**src/rtl/binary_to_bcd_digits.sv**
```systemverilog
`default_nettype none
// ============================================================================
// Module  : binary_to_bcd_digits
// Brief   : Sequential 16-bit binary to 5-digit BCD converter (double dabble,
//           one bit per clock) with optional leading-zero blanking for a
//           seven-segment display decoder.
// Revision: 1.0 - initial release
// ============================================================================
module binary_to_bcd_digits #(
   parameter bit         BLANK_LEADING_ZEROS = 1'b1,
   parameter logic [3:0] BLANK_CODE          = 4'hF
) (
   input  logic        clock,
   input  logic        reset,
   input  logic        start,
   input  logic [15:0] value,
   output logic        busy,
   output logic        done,
   output logic [19:0] digits
);

   // -------------------------------------------------------------------------
   // Constants
   // -------------------------------------------------------------------------
   localparam int unsigned c_NUM_DIGITS = 5;
   localparam int unsigned c_BIN_W      = 16;
   localparam int unsigned c_BCD_W      = 4 * c_NUM_DIGITS;
   localparam logic [4:0]  c_LAST_ITER  = 5'(c_BIN_W - 1);

   // A blanked display reads "0": upper four digits blank, ones digit zero.
   localparam logic [19:0] c_DIGITS_RESET =
      BLANK_LEADING_ZEROS ? {{4{BLANK_CODE}}, 4'h0} : 20'h00000;

   // -------------------------------------------------------------------------
   // State machine encoding
   // -------------------------------------------------------------------------
   typedef enum logic [1:0] {
      S_IDLE    = 2'd0,
      S_CONVERT = 2'd1,
      S_FORMAT  = 2'd2
   } state_t;

   state_t              state_q,  state_d;
   logic [c_BIN_W-1:0]  bin_q,    bin_d;
   logic [c_BCD_W-1:0]  bcd_q,    bcd_d;
   logic [4:0]          iter_q,   iter_d;
   logic                busy_q,   busy_d;
   logic                done_q,   done_d;
   logic [c_BCD_W-1:0]  digits_q, digits_d;

   // Accumulator after the per-nibble add-3 correction of this iteration.
   logic [c_BCD_W-1:0]  w_bcd_adj;
   // w_lead_zero[k]: digit k and every digit above it are zero.
   logic [c_NUM_DIGITS-1:0] w_lead_zero;
   // Accumulator with leading-zero blanking applied, ready for the display.
   logic [c_BCD_W-1:0]  w_fmt;

   // -------------------------------------------------------------------------
   // Add-3 correction: a nibble >= 5 would reach >= 10 after doubling, so it
   // is pre-biased by 3 to carry into the next decade on the shift. The
   // nibble is at most 9 here, so the 4-bit add never overflows.
   // -------------------------------------------------------------------------
   for (genvar gi = 0; gi < c_NUM_DIGITS; gi++) begin : g_add3
      logic [3:0] w_nib;
      assign w_nib = bcd_q[gi*4 +: 4];
      assign w_bcd_adj[gi*4 +: 4] = (w_nib >= 4'd5) ? (w_nib + 4'd3) : w_nib;
   end

   // -------------------------------------------------------------------------
   // Leading-zero detection and blanking. Each flag looks directly at all the
   // bits from its own digit upward, so no ripple chain is needed. The ones
   // digit is always shown so a zero value still displays "0"; interior zeros
   // are never blanked because a non-zero higher digit clears the flag.
   // -------------------------------------------------------------------------
   for (genvar gk = 0; gk < c_NUM_DIGITS; gk++) begin : g_blank
      assign w_lead_zero[gk] = ~|bcd_q[c_BCD_W-1 : gk*4];

      if (gk == 0) begin : g_ones
         assign w_fmt[3:0] = bcd_q[3:0];
      end else if (BLANK_LEADING_ZEROS) begin : g_blankable
         assign w_fmt[gk*4 +: 4] = w_lead_zero[gk] ? BLANK_CODE : bcd_q[gk*4 +: 4];
      end else begin : g_shown
         assign w_fmt[gk*4 +: 4] = bcd_q[gk*4 +: 4];
      end
   end

   // -------------------------------------------------------------------------
   // Next-state and datapath control; every target defaults to hold.
   // -------------------------------------------------------------------------
   always_comb begin
      state_d  = state_q;
      bin_d    = bin_q;
      bcd_d    = bcd_q;
      iter_d   = iter_q;
      busy_d   = busy_q;
      done_d   = 1'b0;
      digits_d = digits_q;

      case (state_q)
         S_IDLE: begin
            // start is only honoured here, so requests while busy are dropped.
            if (start) begin
               bin_d   = value;
               bcd_d   = '0;
               iter_d  = '0;
               busy_d  = 1'b1;
               state_d = S_CONVERT;
            end
         end

         S_CONVERT: begin
            // Shift {BCD, binary} left one bit; the binary MSB enters the BCD LSB.
            {bcd_d, bin_d} = {w_bcd_adj[c_BCD_W-2:0], bin_q, 1'b0};
            iter_d         = iter_q + 5'd1;
            if (iter_q == c_LAST_ITER) begin
               state_d = S_FORMAT;
            end
         end

         S_FORMAT: begin
            // Display digits update only here, never with partial results.
            digits_d = w_fmt;
            done_d   = 1'b1;
            busy_d   = 1'b0;
            state_d  = S_IDLE;
         end

         default: begin
            busy_d  = 1'b0;
            state_d = S_IDLE;
         end
      endcase
   end

   // State and datapath registers with asynchronous reset.
   always_ff @(posedge clock or posedge reset) begin
      if (reset) begin
         state_q  <= S_IDLE;
         bin_q    <= '0;
         bcd_q    <= '0;
         iter_q   <= '0;
         busy_q   <= 1'b0;
         done_q   <= 1'b0;
         digits_q <= c_DIGITS_RESET;
      end else begin
         state_q  <= state_d;
         bin_q    <= bin_d;
         bcd_q    <= bcd_d;
         iter_q   <= iter_d;
         busy_q   <= busy_d;
         done_q   <= done_d;
         digits_q <= digits_d;
      end
   end

   assign busy   = busy_q;
   assign done   = done_q;
   assign digits = digits_q;

endmodule
`default_nettype wire

```
**config.mk**
```make
export PLATFORM = asap7
export DESIGN_NAME = binary_to_bcd_digits
export DESIGN_NICKNAME = d
export VERILOG_FILES = /design/src/rtl/binary_to_bcd_digits.sv
export SDC_FILE = /design/constraint.sdc
export NUM_CORES = 1
export LEC_CHECK = 0
export BUFFER_PORTS_ARGS = -buffer_cell BUFx2_ASAP7_75t_R
export CELL_PAD_IN_SITES_DETAIL_PLACEMENT = 1
export CELL_PAD_IN_SITES_GLOBAL_PLACEMENT = 1
export CORE_MARGIN = 1
export CORE_UTILIZATION = 45
export CORNER = TC
export DETAILED_ROUTE_END_ITERATION = 8
export PLACE_DENSITY_LB_ADDON = 0.1
export SETUP_SLACK_MARGIN = 2.0
export SLEW_MARGIN = 30
export SYNTH_ARGS = -nofsm -noshare
export SYNTH_HDL_FRONTEND = slang
export SYNTH_SLANG_ARGS = --single-unit
```
**constraint.sdc**
```tcl
# times in ps, capacitances in fF
create_clock -name clock -period 530 [get_ports clock]
set_input_delay 106 -clock clock [delete_from_list [all_inputs] [get_ports clock]]
set_output_delay 106 -clock clock [all_outputs]
set_load 0.5 [all_outputs]
```
==> results summary, run 1 <==
The run finished with clean final reports. The antenna cell count came out at 0. The top flip-flop cell by instance count after synthesis is DFFASRHQNx1.

The startpoint identified for the worst register-to-register timing path is state_q[1]$_DFFE_PP0P_. After synthesis, the cell types taking the most area are DFFASRHQNx1 (50%), INVx1 (5.2%), OA211x2 (4.7%), OR3x1 (4.4%), AOI21x1 (4.0%). The maximum vdd ir drop is around 0.0035 V. The post-cts hold buffer count is 0. The via count of the first global-routing pass is ~3300. The count of different cell masters after synthesis came out at 29.

The post-cts sizing count is 0. The total detailed-routing wirelength is about 950 um. The final hold violation count came to 0. Entering global routing, the biggest net connects 38 pins. The clock transition at the registers of the reported paths came out at about 34 ps. The area of the die came out at roughly 160 um^2. In this run the most critical hold path is launched from bin_q[1]$_DFFE_PP0P_. The routed design uses about 500 um of M3 wire.

Tracing the worst setup path back leads to its startpoint at state_q[1]$_DFFE_PP0P_. The total count of max-transition violations in the final report is 0. Setup repair after global routing left no endpoint under its margin. The clock tree synthesis step divided the H-tree into 3 levels.

The critical path class is reg -> reg. After detailed routing, the average wire length per cell comes to roughly 1.9 um. The first global-routing pass estimated 1.576 mm of wire. In this run the register-to-register setup slack is 117 ps.

The later-pin clock latency in the skew report is around 65 ps. Across all layers, the routed design uses around 3400 vias. Power spread over the standard cell area amounts to between 10000 and 15000 nW/um^2.

For hold timing, the worst endpoint is bin_q[1]$_DFFE_PP0P_. The most common cell in the netlist is DFFASRHQNx1. Global routing consumed, over all layers together, 7.953% of the routing resources. In this run the critical register-to-register path is captured at digits[2]$_DFFE_PP0P_.

The count of unresolved DRC violations after routing is 0. The core area came out at between 100 and 150 um^2. The remaining antenna violation count after routing is 0. Setup violations remaining at the end of the flow were counted as 0. The startpoint kind of the worst setup timing path is a flop. Buffers inserted during clock tree synthesis total 9. The class of the tightest hold or removal check is reg -> reg. Counting flops and latches in the post-synthesis netlist gives between 60 and 70. Row generation in the floorplan step produced 38 rows. The number of I/O port buffers came out at 40. The floorplan die width is roughly 12 um. For this run, the slowest stage of the critical path takes around 120 ps.

The initial cell density of the core is between 40% and 50%. The post-layout utilization of the core is 53.14%. The highest-delay cell along the critical path is DFFASRHQNx1. The M4 routed wirelength came out at 67 um. The ratio of cells with drive above 1 in the final layout came out at 25.58%. Of all cell types, the one taking the most synthesized area is DFFASRHQNx1. The vias per cell came out at 6.763. TritonCTS built the clock tree.

The synthesis warning total is 1. For this design the top-level I/O count stands at a little over 40. Counting instances, the worst hold path has a depth of 1. The filler cells instantiated in the layout total roughly 740. The cell sitting at the root of the clock tree is a BUFx2. The total iterations of the first detailed-routing run came out at 4. The nature of the critical path endpoint is a flop. In this run the cell area of the synthesized design comes to 49.57 um^2. The setup TNS after final layout came out at 0 ps. The static leakage is roughly 35 nW.

The wire length the detailed router placed on M2 is approximately 350 um. Walking the worst path, the cells encountered are INVx4 -> NAND2x1 -> INVx1 -> NAND2x1 -> OA21x2. The relative slew slack came out at about 38%.

The number of buffers inserted to repair setup after CTS is 0. The area growth from synthesis to final layout is 14.62%. Counting along the longest clock path gives a buffer depth of 2. The routability congestion estimate is between 0.5 and 0.6.

Synthesis produced about 340 cells. The overflow left after global routing came out at 0. The HPWL after detailed placement came out at roughly 640 um. The family with the most delay on the worst path is buffers and inverters. The clock tree skew after final layout came out at 5.254 ps. The number of cells on the worst reg-to-reg path is 5. The number of violations of the max-capacitance limit came out at 0. The sequential fraction of the synthesis area is roughly half. In this run the worst path has a maximum fanout of 19. The average cell area after synthesis came out at roughly 0.15 um^2. The share of flip-flops with an asynchronous set or reset is between 90% and 100%. Static timing analysis puts the maximum clock frequency at between 2000 and 2500 MHz.

The slew at the pin closest to its max-slew limit came out at 199.9 ps. The final critical delay including setup and external delays is 413.3 ps. Data on the critical path is required at its endpoint by just under 600 ps. The final net count came out at ~440. The share of the synthesized area in the top cell type is between 40% and 50%. The portion of the clock cycle consumed by the worst path in the final layout came out at 77.98%.

The detailed router's first-iteration violation count came out at 83. Data arrives at the worst endpoint at between 400 and 500 ps. The vertical die dimension came out at around 12 um.

After synthesis, the most frequently instantiated cells are DFFASRHQNx1 (65), INVx1 (59), OR3x1 (25), AO21x1 (20), OA211x2 (20). The number of buffers and inverters on the critical path is 2. The clock drives 65 sinks.

In this design, the critical path's most frequently occurring cell is NAND2x1.
sequential cells by signal (all words and copies together), names as in the netlist:
register	count
bcd_q	20
digits	20
bin_q	16
iter_q	5
state_q	2
busy	1
done	1
cell families (layout without fill, tap and decap cells):
| kind of cell | Yosys count | after routing | synth area share, % |
|---|---|---|---|
| AO/OA/AOI/OAI | 113 | 113 | 26.18 |
| buffers and inverters | 90 | 120 | 10.82 |
| flip-flops | 65 | 65 | 49.71 |
| AND/OR/NAND/NOR | 63 | 63 | 11.91 |
| XOR/XNOR | 4 | 4 | 1.294 |
| other | 1 | 65 | 0.08824 |
through the flow:
step	total power, W	instances	setup slack, ps	instance area [um^2]	hold slack (ps)
floorplan	0.0006071	400	149.2	52.37	54.75
global placement	0.0006294	490	131.2	55.17	56.42
detailed placement	0.0006349	490	121.7	55.17	57.23
CTS	0.0007340	506	118.2	56.82	54.19
global route	0.0007614	506	94.67	56.82	55.59
finish	0.0007316	506	116.7	56.82	54.83
cell usage in the layout (no fill, tap or decap):
| cell type | n |
|---|---|
| AND4x1 | 4 |
| OAI22x1 | 7 |
| XNOR2x2 | 4 |
| BUFx8 | 2 |
| AND3x1 | 2 |
| OA211x2 | 20 |
| OR4x1 | 1 |
| AO32x1 | 12 |
| OR3x1 | 25 |
| AO22x1 | 2 |
| AND2x2 | 5 |
| AOI21x1 | 17 |
| NAND2x1 | 14 |
| OAI21x1 | 9 |
| TIEHIx1 | 65 |
| BUFx10 | 2 |
| AND4x2 | 2 |
| AND5x2 | 1 |
| AOI22x1 | 12 |
| DFFASRHQNx1 | 65 |
| INVx1 | 58 |
| AO21x1 | 20 |
| NOR2x2 | 1 |
| BUFx3 | 4 |
| OA21x2 | 14 |
| OR2x2 | 1 |
| INVx2 | 1 |
| INVx3 | 2 |
| INVx4 | 2 |
| BUFx2 | 49 |
| NOR2x1 | 7 |
final cells by class:
| class | instances | area, um^2 | share of cell area (%) |
|---|---|---|---|
| clock buffer | 13 | 1.414 | 2.489 |
| tie | 65 | 2.843 | 5.004 |
| tap | 76 | 2.216 | 3.900 |
| timing repair buffer | 44 | 3.266 | 5.748 |
| clock inverter | 3 | 0.2333 | 0.4106 |
| multi-input combinational | 180 | 19.52 | 34.36 |
| sequential | 65 | 24.64 | 43.37 |
| inverter | 60 | 2.683 | 4.722 |
report_power, final:
group	switching (W)	leakage, nW	internal (W)	total [W]
combinational	0.000165	22.7	0.000183	0.000347
clock	0.0000535	1.96	0.0000476	0.000101
sequential	0.0000731	10.6	0.000210	0.000283
total	0.000291	35.2	0.000440	0.000732
worst register-to-register path: cells and delay by family (launching register included):
family | cells | stage delay [ps]
buf+inv | 2 | 127
simple gates | 2 | 126
compound gates | 1 | 25
flops | 1 | 120
how the worst max path moves through the flow:
stage,endpoint,slack (ps),cells after the start
2_1_floorplan,digits[10]$_DFFE_PP1P_,149,1
3_3_place_gp,digits[3]$_DFFE_PP0P_,131,5
3_5_place_dp,digits[3]$_DFFE_PP0P_,122,5
4_1_cts,digits[2]$_DFFE_PP0P_,118,5
5_1_grt,digits[2]$_DFFE_PP0P_,95,5
6_report,digits[2]$_DFFE_PP0P_,117,5
per-layer routing:
layer / GRT usage (%) / vias up / share of wire (%)
M7: 0 / - / 0
M6: 0 / 0 / 0
M5: 3.221 / 0 / 3.4
M4: 2.094 / 41 / 7.0
M3: 16.40 / 149 / 52
M2: 17.23 / 1977 / 37
M1: - / 1255 / -
Note: power is estimated with default switching activity, not from simulation.
==> run 2: changes to the inputs <==
Settings changed: CORE_UTILIZATION 45 to 43.
Clock period 530 ps to 350 ps, I/O delays scaled along.
==> run 2 against run 1 <==
Non-clock buffer count increased by 7. Register-to-register slack got worse by 70 ps. Worst setup slack got worse by 70 ps. Count of clock-buffer cells in the layout increased by 1. Cell count increased by 1.4%. Sequential share of layout area decreased by 0.43 points. Cell area increased by 1.0%.
==> results summary, run 2 (synthesis results as in run 1) <==
The ratio of cells with drive above 1 in the final layout came out at 26.44% (+0.86 points). The via count came out at 3421 (-0.029%). The total detailed-routing wirelength is 943 um (-1.2%). The number of violations of the max-capacitance limit is 0 (unchanged). The M3 demand-to-capacity share in global routing is 14.63% (-1.8 points). The highest clock rate is 3293 MHz (+36%).

The relative slew slack is 58.59% (+21 points). The clock tree skew after final layout is 3.719 ps (-1.535 ps). The initial cell density of the core came out at 44.03% (-2.3 points). The static leakage is 36.13 nW (+2.7%).

The vias per cell came out at 6.669 (-1.4%). The final critical delay including setup and external delays is 303.7 ps (-109.6 ps). The final net count is 451 (+1.6%).

In the layout the commonest cells are DFFASRHQNx1 (65), TIEHIx1 (65), INVx1 (58). The minimum setup slack after placement came out at 48.84 ps (-72.83 ps). The count of unresolved DRC violations after routing came out at 0 (unchanged). The largest buffer count on any clock path came out at 2 (unchanged). The M4 routed wirelength is 66 um (-1.5%).

The slack of the critical path is 46.29 ps (-70.39 ps). The antenna cell count came to 0 (unchanged). The area of the die is 162.2 um^2 (+3.9%). The global-route M4 utilization came out at 2.124% (+0.030 points).

The HPWL after detailed placement is 669.7 um (+4.4%). The total power per unit cell area was 19200 nW/um^2 (+49%). The slew at the pin closest to its max-slew limit was 132.5 ps (-67.44 ps).

The worst setup path is of the reg -> reg kind. The tree is rooted in a BUFx4. The maximum vdd ir drop came out at 0.005565 V (+59%). The number of buffers inserted to repair setup after CTS came to 0 (unchanged).

The number of H-tree levels is 3 (unchanged). The vertical die dimension came out at 12.74 um (+1.9%). The first-pass GRT wire length came out at 1.569 mm (-0.44%). The number of sinks handled by clock tree synthesis came out at 65 (unchanged). The nature of the critical path endpoint is a flop. The final hold slack is 28.77 ps (-26.05 ps). The portion of the clock cycle consumed by the worst path in the final layout is 86.77% (+8.8 points). The post-placement cell count was 499 (+1.8%).

The floorplan die width came to 12.74 um (+1.9%). The worst-case reg-to-reg path depth came to 5 (unchanged). The wire length the detailed router placed on M2 came out at 373 um (+5.4%). The total count of max-transition violations in the final report came out at 0 (unchanged). The CTS tree is built. The later-pin clock latency in the skew report was 61 ps (-4 ps). The standard-cell row count is 39 (+2.6%). The final cell count without fillers is 513 (+1.4%). The aggregate global-route resource usage is 7.402% (-0.55 points). The critical path arrival is 347 ps (-115 ps).

The overflow left after global routing came to 0 (unchanged). The count of boundary I/O pins came out at 41 (unchanged). The post-cts sizing count is 0 (unchanged).

The fraction of M2 tracks used by global routing came out at 16.93% (-0.30 points). The worst setup path is launched from a flop. The number of buffers created by CTS is 9 (unchanged). The class of the tightest hold or removal check is in -> async. The final hold violation count is 0 (unchanged). The number of I/O port buffers is 40 (unchanged). The final count of negative-setup-slack endpoints came to 0 (unchanged). The routability congestion estimate was 0.5182 (-1.3%). The global routing stage identified its most utilized layer as M2.

The routed length per instance came to 1.838 um (-2.5%). The total iterations of the first detailed-routing run came out at 4 (unchanged). The core area is 112.6 um^2 (+5.3%). The maximum number of pins on one net before global-route repair was 27 (-29%). The setup TNS after final layout is 0 ps (unchanged).

The via count of the first global-routing pass is 3259 (-2.4%). The area growth from synthesis to final layout came out at 15.76%. The clock transition at the registers of the reported paths came out at 20 ps (-14 ps).

The detailed router's first-iteration violation count came to 105 (+27%). The maximum fanout encountered on the critical timing path came out at 19 (unchanged). The run finished with clean final reports.

The required time of the critical path came out at 393 ps (-185 ps). The M3 routed wirelength is 472 um (-5.4%). The post-cts hold buffer count came out at 0 (unchanged). The remaining antenna violation count after routing is 0 (unchanged).

Setup repair after global routing left no endpoint under its margin.
==> run 2: layout make-up <==
cell class                      instances  area (um^2)
Clock buffer                           14        1.487
Fill cell                             802        55.20
Inverter                               60        2.683
Multi-Input combinational cell        180        19.52
Sequential cell                        65        24.64
Tap cell                               78        2.274
Tie cell                               65        2.843
Timing Repair Buffer                   51        3.937
==> run 2: worst max-delay path: stages, from the launching register on <==
cell	delay, ps
DFFASRHQNx1	100
INVx4	38
NAND2x1	47
INVx1	51
NAND2x1	22
OA21x2	24
==> run 2: worst paths after layout <==
kind | end | slack (ps) | startpoint
setup / recovery | digits[3]$_DFFE_PP0P_ | 46 | state_q[1]$_DFFE_PP0P_
hold / removal | busy$_DFFE_PP0P_ | 29 | reset
setup reg to reg | digits[3]$_DFFE_PP0P_ | 46 | state_q[1]$_DFFE_PP0P_
max in group asynchronous | digits[4]$_DFFE_PP1P_ | 233 | reset
min in group clock | bin_q[0]$_DFFE_PP0P_ | 34 | value[0]
hold reg to reg | digits[6]$_DFFE_PP1P_ | 57 | digits[6]$_DFFE_PP1P_
==> run 2: routing by layer <==
| layer | up-vias | part of all wire (%) |
|---|---|---|
| M7 | - | 0 |
| M2 | 1969 | 40 |
| M4 | 38 | 7.0 |
| M6 | 0 | 0 |
| M5 | 0 | 3.4 |
| M1 | 1267 | - |
| M3 | 147 | 50 |
==> run 2: power breakdown <==
part           leakage, nW  internal, W  switching, W
registers             10.6     0.000320      0.000109
logic                 23.8     0.000280      0.000248
clock network         1.76    0.0000735     0.0000718
==> run 2: metrics by stage <==
| step | util (%) | area, um^2 | total power (W) |
|---|---|---|---|
| floorplan | - | 52.37 | 0.0009193 |
| global placement | 49.65 | 55.90 | 0.0009586 |
| detailed placement | 49.65 | 55.90 | 0.0009652 |
| CTS | 50.97 | 57.39 | 0.001108 |
| global route | 50.97 | 57.39 | 0.001151 |
| finish | 50.97 | 57.39 | 0.001102 |
==> run 3: changes to the inputs <==
Settings changed: ABC_AREA set to 1, CORE_UTILIZATION 43 to 44.
==> run 3 against run 2 <==
Sequential power is essentially flat. Register-to-register slack gained 25 ps. Worst hold slack better by 1.7 ps. Worst setup slack improved by 25 ps. Total power rose by 2.9%. Critical path depth stayed put. Via count decreased by 5.1%. Clock power hardly changed. Global-route usage shrank 0.34 points. Largest cell class unchanged. Largest power group unchanged.
==> results summary, run 3 <==
The via count of the first global-routing pass is 3147 (-3.4%). The core area is 117.2 um^2 (+4.1%). The longest individual stage delay on the worst path came out at 90 ps (-11 ps).

The post-placement cell count is 529 (+6.0%). The final hold slack was 30.43 ps (+1.656 ps). The average cell area after synthesis was 0.1461 um^2 (-0.98%).

The setup path with the least slack is of type reg -> reg. The register area came out at 24.64 um^2 (unchanged). The post-synthesis sequential element count came out at 65 (unchanged). STA classifies the critical path endpoint as a flop. The highest metal layer carrying signal wires in the routed design is M5. The area growth from synthesis to final layout is 15.26%. The number of cells produced by synthesis is 359 (+6.8%). The floorplan die width came out at 12.92 um (+1.4%). The ratio of cells with drive above 1 in the final layout came out at 27.00% (+0.56 points). The number of I/O port buffers came out at 40 (unchanged).

The total detailed-routing wirelength was 907 um (-3.8%). The run finished with clean final reports. The area taken by multi-input logic gates came out at 23.24 um^2 (+19%). The synthesis warning total came out at 1 (unchanged). The vertical die dimension came out at 12.92 um (+1.4%). The share of the synthesized area in the top cell type is 46.98% (-2.7 points).

The total power draw came out at 0.001133 W (+2.9%). The maximum vdd ir drop came out at 0.005892 V (+5.9%). The final count of negative-setup-slack endpoints came out at 0 (unchanged). The total iterations of the first detailed-routing run was 3 (-1). The aggregate global-route resource usage was 7.059% (-0.34 points). The post-cts sizing count came to 0 (unchanged). The antenna cell count came to 0 (unchanged). The first-pass GRT wire length came out at 1.498 mm (-4.5%). The portion of the clock cycle consumed by the worst path in the final layout came out at 79.57% (-7.2 points). The worst hold path terminates at bin_q[0]$_DFFE_PP0P_. Setup repair after global routing left no endpoint under its margin. The static leakage came out at 39.29 nW (+8.8%). The wire length the detailed router placed on M2 is 376 um (+0.80%). The area of the die came out at 166.8 um^2 (+2.8%). The later-pin clock latency in the skew report is 61 ps (about the same).

The startpoint kind of the worst setup timing path is a flop. The CTS tree is built. The final critical delay including setup and external delays came out at 278.5 ps (-25.23 ps). The clock transition at the registers of the reported paths came out at 20 ps (about the same). The via count came out at 3245 (-5.1%). The cell depth of the worst hold path is 2. The largest buffer count on any clock path came out at 2 (unchanged).

The number of H-tree levels came out at 3 (unchanged). The family with the most delay on the worst path is flip-flops. The biggest area contributor in the post-synthesis netlist is DFFASRHQNx1.

The slew at the pin closest to its max-slew limit came out at 153.4 ps (+20.95 ps). The HPWL after detailed placement came to 662.1 um (-1.1%). The M3 routed wirelength is 446 um (-5.5%). The initial cell density of the core came out at 44.74% (+0.71 points). Traced cell by cell, the critical path runs through INVx4 -> AO21x2 -> INVx5 -> NOR2x1 -> AO21x2. The standard-cell row count is 40 (+2.6%). The required time of the critical path came out at 405 ps (+12 ps). The clock tree root buffer cell is BUFx4. The count of different cell masters after synthesis is 35 (+21%). The origin of the worst min-delay path is value[0]. The most common cell in the netlist is DFFASRHQNx1. The largest individual stage delay along the critical path comes from the cell DFFASRHQNx1. The routability congestion estimate was 0.5185 (about the same). The remaining antenna violation count after routing is 0 (unchanged). The endpoint identified for the worst register-to-register timing path is bin_q[5]$_DFFE_PP0P_. The routed length per instance is 1.670 um (-9.1%). The count of boundary I/O pins came to 41 (unchanged). The maximum fanout encountered on the critical timing path is 40 (+21). In this run the critical register-to-register path is launched from state_q[1]$_DFFE_PP0P_. The netlist area before placement is 52.44 um^2 (+5.8%).

The overflow left after global routing is 0 (unchanged). The fill cell instance count of the final layout came to 807 (+0.62%). The setup slack of the most critical reg-to-reg path is 72 ps (+25 ps).

The vias per cell was 5.976 (-10%). The maximum number of pins on one net before global-route repair is 41 (+52%). The post-cts hold buffer count was 0 (unchanged).

The number of buffers and inverters on the critical path came to 2 (unchanged). In the synthesized netlist, the cells that appear most often are DFFASRHQNx1 (65), NOR2x1 (58), INVx1 (48), AO21x1 (33), AO21x2 (19). The sequential fraction of the synthesis area is 46.98% (-2.7 points). The worst-case reg-to-reg path depth came to 5 (unchanged). The total count of max-transition violations in the final report is 0 (unchanged). In the layout the commonest cells are DFFASRHQNx1 (65), TIEHIx1 (65), NOR2x1 (58).

The top flip-flop cell by instance count after synthesis is DFFASRHQNx1. The number of buffers created by CTS came to 9 (unchanged). The number of sinks handled by clock tree synthesis was 65 (unchanged).

The final cell count without fillers is 543 (+5.8%). The count of unresolved DRC violations after routing came to 0 (unchanged). The clock tree skew after final layout is 3.575 ps (-0.1445 ps).

The share of flip-flops with an asynchronous set or reset is 100.0% (unchanged). The final net count came out at 479 (+6.2%). The final hold violation count was 0 (unchanged). The cell repeated most along the worst path is AO21x2. The number of violations of the max-capacitance limit is 0 (unchanged). The min-delay analysis places its worst path in the category in -> reg.

Yosys attributes the largest share of cell area to DFFASRHQNx1 (47%), NOR2x1 (9.7%), AO21x1 (5.5%), INVx1 (4.0%), XOR2x2 (4.0%). The M4 routed wirelength is 57 um (-14%). The number of buffers inserted to repair setup after CTS was 0 (unchanged). The critical path arrival was 334 ps (-13 ps).

The detailed router's first-iteration violation count is 143 (+36%). The setup TNS after final layout is 0 ps (unchanged). The total power per unit cell area came out at 18750 nW/um^2 (-2.3%). The relative slew slack came out at 52.05% (-6.5 points). The highest clock rate is 3591 MHz (+9.1%).
## run 3: cell count changes in the layout (fill, tap and decap cells not counted), sizes merged, moves of 6 or more
| cell | delta |
|---|---|
| AO21 | +32 |
| INV | -6 |
| OA211 | -20 |
| OA21 | -8 |
| NOR2 | +50 |
| AOI22 | -8 |
| XOR2 | +13 |
| AND2 | +6 |
| AO32 | -11 |
| AO22 | +7 |
| OAI21 | +8 |
| BUF | -8 |
| OR3 | -24 |
## run 3: worst reg2reg max path, stage by stage (launching register included)
cell         delay, ps
DFFASRHQNx1         90
INVx4               19
AO21x2              53
INVx5               50
NOR2x1              34
AO21x2              28
## run 3: cell type report
type / instances / share of cell area, %
repair buffers: 43 / 5.548
clock buffers: 14 / 2.460
tie cells: 65 / 4.703
multi-input cells: 222 / 38.45
flip-flops and latches: 65 / 40.76
inverters: 54 / 4.221
well taps: 80 / 3.859
## run 3: cells by family (layout without fill, tap and decap cells)
kind of cell | after synthesis | after routing | synth area share, %
compound gates | 107 | 107 | 22.16
buf+inv | 71 | 111 | 8.618
simple gates | 101 | 101 | 17.88
flops | 65 | 65 | 46.98
other cells | 1 | 65 | 0.08340
xor+xnor | 14 | 14 | 4.281
## run 3: through the flow
step	utilization (%)	setup slack (ps)	area [um^2]
final	51.57	71.52	60.45
after global routing	51.57	57.48	60.45
after CTS	51.57	71.88	60.45
after detailed placement	50.30	72.77	58.96
after global placement	50.30	80.80	58.96
after floorplan	-	5.175	55.24
## run 3: worst max path at each step
stage / startpoint / endpoint / slack [ps] / depth (start not counted)
2_1_floorplan: reset / digits[10]$_DFFE_PP1P_ / 5 / 1
3_3_place_gp: state_q[1]$_DFFE_PP0P_ / iter_q[4]$_DFFE_PP0P_ / 81 / 5
3_5_place_dp: state_q[1]$_DFFE_PP0P_ / iter_q[4]$_DFFE_PP0P_ / 73 / 5
4_1_cts: state_q[1]$_DFFE_PP0P_ / bin_q[11]$_DFFE_PP0P_ / 72 / 5
5_1_grt: state_q[1]$_DFFE_PP0P_ / bin_q[4]$_DFFE_PP0P_ / 57 / 5
6_report: state_q[1]$_DFFE_PP0P_ / bin_q[5]$_DFFE_PP0P_ / 72 / 5
## run 3: layer usage
layer	global-route usage, %	vias up
M7	0	-
M4	1.996	30
M6	0	0
M2	16.54	1827
M5	2.683	0
M3	13.62	106
M1	-	1282
## run 3: where the power goes
group / switching (W) / internal (W)
Combinational: 0.000273 / 0.000285
Sequential: 0.000100 / 0.000329
Clock: 0.0000731 / 0.0000735
Total: 0.000446 / 0.000687
